--- config.mk ---
export PLATFORM = asap7
export DESIGN_NAME = sha1_round_ctrl
export DESIGN_NICKNAME = d
export VERILOG_FILES = /design/src/rtl/sha1_round_ctrl.sv
export SDC_FILE = /design/constraint.sdc
export NUM_CORES = 1
export LEC_CHECK = 0
export ABC_AREA = 1
export BUFFER_PORTS_ARGS = -buffer_cell BUFx4_ASAP7_75t_R
export CORE_UTILIZATION = 44
export CORNER = TC
export CTS_CLUSTER_SIZE = 12
export DETAILED_ROUTE_END_ITERATION = 12
export HOLD_SLACK_MARGIN = 15.0
export PLACE_DENSITY = 0.76
export SLEW_MARGIN = 20
export SYNTH_ARGS = -nofsm -noshare
export SYNTH_HDL_FRONTEND = slang
export SYNTH_SLANG_ARGS = --single-unit
--- constraint.sdc ---
# times in ps, capacitances in fF
create_clock -name clk -period 555 [get_ports clk]
set_input_delay 83.25 -clock clk [delete_from_list [all_inputs] [get_ports clk]]
set_output_delay 83.25 -clock clk [all_outputs]
set_load 5 [all_outputs]
--- src/rtl/sha1_round_ctrl.sv ---
// SHA-1 block controller: sequences IV/state init, 16 message-word loads,
// 80 compression rounds and the final H update. It drives the datapath
// strobes and an LED status word.
module sha1_round_ctrl #(
    parameter int STATUS_W = 8
) (
    input  logic                clk,
    input  logic                reset,
    input  logic                start,
    input  logic                first_block,
    input  logic                abort,
    input  logic                w_valid,
    output logic                w_ready,
    output logic                w_load,
    output logic [3:0]          w_idx,
    output logic                iv_load,
    output logic                a_init,
    output logic                round_en,
    output logic [6:0]          round_idx,
    output logic [1:0]          f_sel,
    output logic [1:0]          k_sel,
    output logic                sched_en,
    output logic                h_update,
    output logic                busy,
    output logic                done,
    output logic [STATUS_W-1:0] status
);

    localparam int CW = STATUS_W - 3;

    typedef enum logic [2:0] {IDLE, INIT, LOAD, ROUND, UPDATE, DONE} state_t;

    state_t        state;
    logic          fb_lat;
    logic          done_sticky;
    logic          abort_sticky;
    logic [CW-1:0] blk_cnt;
    logic [6:0]    rnd_nxt;

    // Round-function / constant group for round t: four groups of 20 rounds.
    function automatic logic [1:0] phase_of(input logic [6:0] t);
        if (t >= 7'd60)      return 2'd3;
        else if (t >= 7'd40) return 2'd2;
        else if (t >= 7'd20) return 2'd1;
        else                 return 2'd0;
    endfunction

    assign rnd_nxt = round_idx + 7'd1;

    // w_load must follow w_valid in the same cycle, so it stays combinational.
    assign w_load  = w_valid & w_ready;
    // iv_load rides on the INIT strobe, gated by first_block as captured at start.
    assign iv_load = a_init & fb_lat;
    assign status  = {blk_cnt, abort_sticky, done_sticky, busy};

    // Controller FSM. Every strobe is registered and is set on the edge that
    // enters its state, so the outputs line up with the state cycle-for-cycle.
    always_ff @(posedge clk or posedge reset) begin
        if (reset) begin
            state        <= IDLE;
            fb_lat       <= 1'b0;
            done_sticky  <= 1'b0;
            abort_sticky <= 1'b0;
            blk_cnt      <= '0;
            w_ready      <= 1'b0;
            w_idx        <= 4'd0;
            a_init       <= 1'b0;
            round_en     <= 1'b0;
            round_idx    <= 7'd0;
            f_sel        <= 2'd0;
            k_sel        <= 2'd0;
            sched_en     <= 1'b0;
            h_update     <= 1'b0;
            busy         <= 1'b0;
            done         <= 1'b0;
        end else begin
            // The single-cycle strobes default low.
            a_init   <= 1'b0;
            h_update <= 1'b0;
            done     <= 1'b0;
            if (state != IDLE && abort) begin
                // Abort beats every other transition, including the last word and round 79.
                state        <= IDLE;
                busy         <= 1'b0;
                w_ready      <= 1'b0;
                w_idx        <= 4'd0;
                round_en     <= 1'b0;
                round_idx    <= 7'd0;
                f_sel        <= 2'd0;
                k_sel        <= 2'd0;
                sched_en     <= 1'b0;
                abort_sticky <= 1'b1;
            end else begin
                case (state)
                    IDLE: begin
                        if (start && !abort) begin
                            state        <= INIT;
                            busy         <= 1'b1;
                            fb_lat       <= first_block;
                            a_init       <= 1'b1;
                            done_sticky  <= 1'b0;
                            abort_sticky <= 1'b0;
                        end
                    end
                    INIT: begin
                        state   <= LOAD;
                        w_ready <= 1'b1;
                        w_idx   <= 4'd0;
                    end
                    LOAD: begin
                        if (w_valid) begin
                            if (w_idx == 4'd15) begin
                                state     <= ROUND;
                                w_ready   <= 1'b0;
                                w_idx     <= 4'd0;
                                round_en  <= 1'b1;
                                round_idx <= 7'd0;
                                f_sel     <= 2'd0;
                                k_sel     <= 2'd0;
                                sched_en  <= 1'b0;
                            end else begin
                                w_idx <= w_idx + 4'd1;
                            end
                        end
                    end
                    ROUND: begin
                        if (round_idx == 7'd79) begin
                            state     <= UPDATE;
                            round_en  <= 1'b0;
                            round_idx <= 7'd0;
                            f_sel     <= 2'd0;
                            k_sel     <= 2'd0;
                            sched_en  <= 1'b0;
                            h_update  <= 1'b1;
                        end else begin
                            round_idx <= rnd_nxt;
                            f_sel     <= phase_of(rnd_nxt);
                            k_sel     <= phase_of(rnd_nxt);
                            sched_en  <= (rnd_nxt >= 7'd16);
                        end
                    end
                    UPDATE: begin
                        state       <= DONE;
                        done        <= 1'b1;
                        done_sticky <= 1'b1;
                        blk_cnt     <= blk_cnt + CW'(1);
                    end
                    DONE: begin
                        state <= IDLE;
                        busy  <= 1'b0;
                    end
                    default: begin
                        state <= IDLE;
                        busy  <= 1'b0;
                    end
                endcase
            end
        end
    end

endmodule
Yosys cells after proc, flatten, opt, wreduce, memory -nomap -nowiden
Index checks and enable logic that the tools add are counted.

word-level totals
  input bits = 6
  word-level logic and storage cells = 108
  flip-flop bits (word level) = 31

cells by class
  multiplexer cells = 50
  reduce and logical (&&, ||, !) cells = 21
  order comparisons = 4
  eq/ne operators = 12
  bitwise logic cells = 3
  add/subtract/negate cells = 3

operators with widths
  cell                                                                                  number
  7-bit 2-to-1 mux                                                                      4
  1-bit 2-to-1 mux                                                                      23
  3-bit 2-to-1 mux                                                                      5
  3-bit case mux with 5 select lines                                                    1
  7-bit by 5-bit greater-or-equal comparator with 1-bit output (second input constant)  2
  7-bit by 6-bit greater-or-equal comparator with 1-bit output (second input constant)  2
  7-bit case mux with 2 select lines                                                    1
  2-bit 2-to-1 mux                                                                      6
  4-bit 2-to-1 mux                                                                      3
  3-bit != test (second input constant)                                                 4
  3-bit AND reduction                                                                   4
  1-bit case mux with 2 select lines                                                    5
  3-bit nonzero test                                                                    3
  4-bit case mux with 2 select lines                                                    1
  2-bit AND reduction                                                                   4
  4-bit AND reduction                                                                   2
  7-bit by 1-bit adder with 7-bit output (second input constant)                        1
  7-bit == test (second input constant)                                                 1
  3-bit by 2-bit == test with 1-bit output (second input constant)                      2
  2-bit nonzero test                                                                    3
  5-bit by 1-bit adder with 5-bit output (second input constant)                        1
  4-bit by 1-bit adder with 4-bit output (second input constant)                        1
  4-bit == test (second input constant)                                                 1
  2-bit case mux with 2 select lines                                                    1
  10 further kinds                                                                      12

Depth between registers and ports, before layout
Gate-level depths: netlist of the first run.

  depth after elaboration = 8
  mapped depth = 9
  depth with buffers taken out = 9

Least setup slack after synthesis of the first run
Ideal clock, no wire load.

  kind = register -> register
  start = register state[2]
  end = register round_en
  path slack = 293.8 ps
  data arrival time = 238.4 ps
  setup time = 22.8 ps
  clock period less this slack = 261.2 ps
  stages on the path, launching flop included = 10
  cell sequence = DFFASRHQNx1 -> NAND2x2 -> NOR2x2 -> NAND2x2 -> INVx4 -> OAI21x1 -> NAND2x2 -> INVx5 -> NAND2x2 -> OAI21x1

between the ends
  longest elaborated chain between the ends = 4
  elaborated cells on any way between the ends = 11
  those cells by class = eq/ne (5); mux (2); reduce/logical (4)

RTL lines
  what                                                                  RTL line  RTL
  from (decl)                                                           33        state_t state;
  from (signal assigned)                                                60        state <= IDLE;
  from (signal assigned)                                                83        state <= IDLE;
  from (signal assigned)                                                97        state <= INIT;
  3-bit nonzero test                                                    81        if (state != IDLE && abort) begin
  1-bit logical AND                                                     81
  3-bit != test (no source line) or 3-bit nonzero test (tied branches)  n/a
  4-bit AND reduction (no source line)                                  n/a
  to (signal assigned)                                                  68        round_en <= 1'b0;
  to (signal assigned)                                                  87        round_en <= 1'b0;
  to (signal assigned)                                                  116       round_en <= 1'b1;
  to (decl)                                                             18        output logic round_en,

Parallel ways exist; a longest one is shown, timed or not.
A chain may end at the register's enable or synchronous reset.

Worst setup path after layout of the first run
  start = register round_idx[4]
  end = output round_idx[4]

RTL lines
  what                    RTL line  RTL
  from (decl)             19        output logic [6:0] round_idx,
  from (signal assigned)  136       round_idx <= rnd_nxt;

No word-level cell between the ends.

==> results.yml, run 1 <==
drt:
  routed-wl-m3_um: 206
  drtIter0Drc: 23
  m4_length_um: 39
  wl_per_cell_um: 1.41
  vias: 1798
  avgViaCountPerCell: 5.55
  first_pass_iters: 3
  wl_um: 457
  m2Wirelength_um: 190
  antenna_left: 0
  drcViolationCount: 0
worst_setup_path:
  required_ps: 472
  crit_buf_inv: 2
  r2r-start: "state[0]"
  r2r_cells: 9
  slowest_stage: "DFFASRHQNx1"
  crit_family: "flip-flops"
  r2r_end: "round_en"
  cp-start-kind: "flip-flop"
  cp_cell_sequence: "INVx2, BUFx4"
  arrival_ps: 208
  cp-end-kind: "output port"
  crit_path_max_incr_delay_ps: 92
  criticalPathCategory: "reg -> out"
  r2r_setup_slack_ps: 274
  worst-path-max-fanout: 6
logic_synthesis:
  yosys_most_used_dff: "DFFASRHQNx1"
  netlist_area_um2: 27.3
  syn-instance-count: 199
  ys_ff_latch: 31
  synthArstFlopShare_pct: 100
  yosysWarnings: 1
  synth.distinct_cells: 31
  ys_seq_area_share_pct: 43.0
  synthesis.area_per_instance_um2: 0.137
place:
  portBuffers: 37
  postPlaceCellArea_um2: 33.7
  dp_hpwl_um: 379
  place_congestion: 0.536
power_and_ir_drop:
  switching_power_mw: 0.135
  pwr-share-seq_pct: 29.6
  combPwrFrac_pct: 54.9
  p_int_mw: 0.147
  switching_share_pct: 47.8
  ir_drop_v: 0.00203
  clkPwrFrac_pct: 15.5
  power.leakage_nw: 27.3
  power_density_mw_per_mm2: 8210
finish:
  mostFrequentLayoutCell: "BUFx4"
  fin_area_um2: 34.4
  nFillCells: 346
  final_cell_mix: "37 x BUFx4, 36 x INVx1, 31 x DFFASRHQNx1, 31 x TIEHIx1, 24 x NAND2x1"
  regArea_um2: 11.8
  diodes: 0
  drive_above_1_share_pct: 30.6
  multi_input_area_um2: 12.9
  area_delta_synth_final_pct: 26.0
  final_nets: 273
run_status:
  status: "completed"
clocking:
  holdBufCountCts: 0
  post-cts-setup-buffers: 0
  cts_buffer_depth: 2
  clock_sinks: 31
  cts_htree_levels: 2
  path_clk_slew_ps: 35
  numCtsBuffers: 5
  cts_root_buf: "BUFx2"
  insertion_delay_ps: 53
  cts_tree: "built"
  ctsResizeCount: 0
sta:
  worst_slew_pin_slew_ps: 91.9
  clock.fmax_mhz: 3430
  maxSlewViolCount: 0
  skew_ps: 5.44
  fin_setup_tns_ps: 0
  slew_headroom_pct: 71.3
  fin_crit_sh_pct: 52.5
  hold_viol_final: 0
  period_needed_ps: 292
  rsz0062_at_grt: "no"
  setup_violations: 0
grt:
  grt_pass1_wl_um: 776
  overflow: 0
  grt_start_max_net_pins: 14
  grt_pass1_vias: 1726
  grt_usage_pct: 6.19
flow_run:
  maxCapViolations: 0
floorplan:
  fp.dieH_um: 9.88
  die_area_um2: 97.7
  rows: 28
  start_util_pct: 46.2
  ios: 38
  die_x_um: 9.88
  core-area_um2: 59.2
hold_path:
  hp-class: "in -> async"
==> through the flow <==
| stage | hold WS (ps) | utilization, % | setup WS [ps] | std cells | total power [mW] |
|---|---|---|---|---|---|
| after detailed placement | 58.5 | 56.9 | 276 | 316 | 0.242 |
| after global placement | 58.1 | 56.4 | 282 | 314 | 0.240 |
| final | 50.6 | 58.2 | 263 | 324 | 0.283 |
| after CTS | 51.3 | 58.2 | 263 | 324 | 0.285 |
| after global routing | 48.2 | 58.2 | 256 | 324 | 0.294 |
| after floorplan | 54.8 | - | 294 | 229 | 0.216 |
==> flip-flops by register name, indices dropped and copies added, names as in the netlist <==
register,cells
done_sticky,1
round_idx,7
state,3
fb_lat,1
a_init,1
k_sel,2
abort_sticky,1
done,1
w_ready,1
round_en,1
w_idx,4
h_update,1
blk_cnt,5
sched_en,1
busy,1
==> layout make-up <==
type | instances | area share [%]
tie | 31 | 3.94
inverter | 41 | 5.88
tap | 56 | 4.74
clock inverter | 2 | 0.508
sequential | 31 | 34.1
timing repair buffer | 39 | 11.8
clock buffer | 6 | 1.65
multi-input combinational | 118 | 37.3
==> layer usage <==
metal,part of all wire [%],up-vias,track usage (%)
M7,0,-,0
M6,0,0,0
M5,4.8,0,2.80
M1,-,717,-
M4,8.5,31,1.90
M2,42,958,14.6
M3,45,92,11.2
==> power groups by stage <==
| stage | clock network, mW | logic [mW] | registers [mW] |
|---|---|---|---|
| after floorplan | 0 | 0.131 | 0.0842 |
| after detailed placement | 0 | 0.156 | 0.0856 |
| after global placement | 0 | 0.154 | 0.0854 |
| after global routing | 0.0468 | 0.162 | 0.0847 |
| after CTS | 0.0445 | 0.156 | 0.0838 |
| final | 0.0439 | 0.155 | 0.0837 |
==> cell families after synthesis <==
kind of cell              share of synthesized area, %
DFF                                               43.0
other                                            0.160
AOI/OAI and AO/OA                                 17.4
buffers and inverters                             9.81
xor gates and xnor gates                          5.87
and+or+nand+nor                                   23.7
==> synth_stat cells, types with 2 or more instances <==
cell type | number | area share, %
AND3x1 | 4 | 1.3
AND2x2 | 4 | 1.3
NOR2x1 | 17 | 5.4
NAND2x2 | 5 | 2.7
AO21x1 | 12 | 3.8
AOI21x1 | 3 | 1.3
NOR2x2 | 2 | 1.1
OAI22x1 | 2 | 1.1
XOR2x2 | 10 | 5.9
OR3x1 | 2 | 0.64
INVx2 | 2 | 0.43
NAND2x1 | 24 | 7.7
BUFx2 | 7 | 1.9
DFFASRHQNx1 | 31 | 43
INVx1 | 36 | 5.8
NAND3x1 | 2 | 1.2
AO22x2 | 4 | 2.1
OAI21x1 | 19 | 8.1
==> worst max path at each step <==
stage	startpoint	end	slack [ps]	depth (start not counted)
3_3_place_gp	state[2]	round_en	282	9
3_5_place_dp	state[2]	round_en	276	9
4_1_cts	round_idx[3]	round_idx[3]	263	2
2_1_floorplan	state[2]	round_en	294	9
5_1_grt	round_idx[3]	round_idx[3]	256	2
6_report	round_idx[4]	round_idx[4]	263	2
Note: power is estimated with default switching activity, not from simulation.
==> inputs of run 2 (changes only) <==
--- a/config.mk
+++ b/config.mk
@@ -12,7 +12,7 @@
 export CTS_CLUSTER_SIZE = 12
 export DETAILED_ROUTE_END_ITERATION = 12
 export HOLD_SLACK_MARGIN = 15.0
-export PLACE_DENSITY = 0.76
+export PLACE_DENSITY = 0.78
 export SLEW_MARGIN = 20
 export SYNTH_ARGS = -nofsm -noshare
 export SYNTH_HDL_FRONTEND = slang
==> constraint.sdc (replaced) <==
# times in ps, capacitances in fF
create_clock -name clk -period 250 [get_ports clk]
set_input_delay 37.5 -clock clk [delete_from_list [all_inputs] [get_ports clk]]
set_output_delay 37.5 -clock clk [all_outputs]
set_load 5 [all_outputs]
==> run 2 against run 1 <==
Against the previous run: the flow now finishes with violations (negative setup slack); sequential power rose by 110%; cell count rose by 9.9%; wire length rose by 11%; clock skew rose by 0.068 ps.
==> results.yml, run 2 (same netlist as run 1, synthesis figures left out) <==
run_status:
  status: "finished with violations"
  violations: "negative setup slack"
grt:
  grt_start_max_net_pins: 32
  overflow: 0
  grt_pass1_wl_um: 818
  grt_pass1_vias: 1840
  grt_usage_pct: 6.54
worst_setup_path:
  crit_top_cell: "NAND2x2"
  cp-end-kind: "flip-flop"
  crit_path_max_incr_delay_ps: 81
  crit_buf_inv: 3
  required_ps: 284
  cp-start-kind: "flip-flop"
  criticalPathCategory: "reg -> reg"
  arrival_ps: 290
  crit_family: "simple AND/OR/NAND/NOR gates"
  worst-path-max-fanout: 5
  slowest_stage: "DFFASRHQNx1"
  cp_cell_sequence: "INVx1, AND3x4, INVx2, NAND2x1, NAND2x2, INVx5, NAND2x2, OAI21x1"
clocking:
  cts_tree: "built"
  cts_buffer_depth: 2
  clock_sinks: 31
  cts_htree_levels: 2
  insertion_delay_ps: 52
  path_clk_slew_ps: 34
  numCtsBuffers: 5
  cts_root_buf: "BUFx2"
hold_path:
  hp-class: "in -> async"
place:
  dp_hpwl_um: 391
  postPlaceCellArea_um2: 35.7
  portBuffers: 37
  place_congestion: 0.525
  numPlacedInstances: 338
sta:
  fin_setup_tns_ps: -7.48
  setup_violations: 2
  clock.fmax_mhz: 3900
  rsz0062_at_grt: "yes"
  period_needed_ps: 257
  fin_crit_sh_pct: 103
  hold_viol_final: 0
  maxSlewViolCount: 0
  skew_ps: 5.51
  slew_headroom_pct: 69.9
  fin_ws_ps: -6.52
  worst_slew_pin_slew_ps: 96.3
power_and_ir_drop:
  switching_power_mw: 0.326
  combPwrFrac_pct: 61.1
  power_density_mw_per_mm2: 18700
  pwr-share-seq_pct: 25.4
  power.leakage_nw: 33.8
  ir_drop_v: 0.00530
  p_int_mw: 0.381
  switching_share_pct: 46.1
  clkPwrFrac_pct: 13.5
finish:
  largest_reg_flops: 7
  final_cell_mix: "36 x BUFx4, 34 x INVx1, 31 x DFFASRHQNx1, 31 x TIEHIx1, 27 x BUFx3"
  reg_top3: "round_idx: 7 flops, blk_cnt: 5 flops, w_idx: 4 flops"
  drive_above_1_share_pct: 41.0
  area_delta_synth_final_pct: 38.5
  nFillCells: 315
  instances_no_fill: 356
  final_nets: 305
  diodes: 0
  mostFrequentLayoutCell: "BUFx4"
  fin_area_um2: 37.9
  regMostFlops: "round_idx"
drt:
  routed-wl-m3_um: 258
  wl_per_cell_um: 1.42
  antenna_left: 0
  highest_layer: "M5"
  avgViaCountPerCell: 5.54
  wl_um: 505
  m2Wirelength_um: 190
  drtIter0Drc: 29
  m4_length_um: 35
  vias: 1973
  first_pass_iters: 2
  drcViolationCount: 0
floorplan:
  fp.dieH_um: 9.88
  core-area_um2: 59.2
  rows: 28
  start_util_pct: 46.2
  die_area_um2: 97.7
  ios: 38
  die_x_um: 9.88
flow_run:
  maxCapViolations: 0
## run 2: through the flow
step | hold slack [ps] | util, % | power [mW] | setup WS, ps
2_1_floorplan | 45.4 | - | 0.478 | -7.46
3_3_place_gp | 56.2 | 60.3 | 0.574 | -4.83
3_5_place_dp | 57.1 | 60.3 | 0.577 | -10.3
4_1_cts | 21.0 | 62.4 | 0.687 | -12.4
5_1_grt | 19.3 | 64.0 | 0.731 | -12.1
6_report | 21.5 | 64.0 | 0.706 | -6.52
## run 2: final cells by class
cell class	instances	area [um2]	share of cell area (%)
Clock inverter	2	0.175	0.462
Clock buffer	6	0.569	1.50
Sequential cell	31	11.8	31.0
Tap cell	56	1.63	4.31
Multi-Input combinational cell	119	13.4	35.5
Tie cell	31	1.36	3.58
Timing Repair Buffer	70	6.88	18.2
Inverter	41	2.06	5.43
## run 2: timing repair
action / CTS / global route
resized for setup: 5 / 9
setup buffers: 1 / 6
pin swaps: 8 / 15
endpoints found under the hold margin: 2 / 0
endpoints found under the setup margin: 16 / 22
hold buffers: 2 / 0
gates cloned: 1 / 0
## run 2: path summary, 6_finish.rpt
path,from,endpoint,slack (ps),cells after the start
setup / recovery,state[0],round_en,-7,8
hold / removal,reset,done,22,3
setup reg to reg,state[0],round_en,-7,8
hold reg to reg,sched_en,sched_en,54,1
max in group asynchronous,reset,k_sel[0],196,3
min in group clk,abort,round_en,22,3
## run 2: worst reg2reg max path: stages (launching register included)
cell and delay [ps]:
DFFASRHQNx1 81, INVx1 25, AND3x4 34, INVx2 9
NAND2x1 24, NAND2x2 26, INVx5 18, NAND2x2 10
OAI21x1 12
## run 2: metal layers
layer | GRT usage [%] | vias to the layer above
M3 | 12.8 | 103
M5 | 2.67 | 0
M7 | 0 | -
M1 | - | 782
M4 | 2.15 | 27
M6 | 0 | 0
M2 | 14.3 | 1061
## run 2: power groups by stage
| stage | sequential [mW] | combinational, mW | clock [mW] |
|---|---|---|---|
| 2_1_floorplan | 0.187 | 0.291 | 0 |
| 5_1_grt | 0.182 | 0.447 | 0.102 |
| 6_report | 0.179 | 0.431 | 0.0955 |
| 3_5_place_dp | 0.184 | 0.393 | 0 |
| 3_3_place_gp | 0.183 | 0.391 | 0 |
| 4_1_cts | 0.180 | 0.408 | 0.0979 |
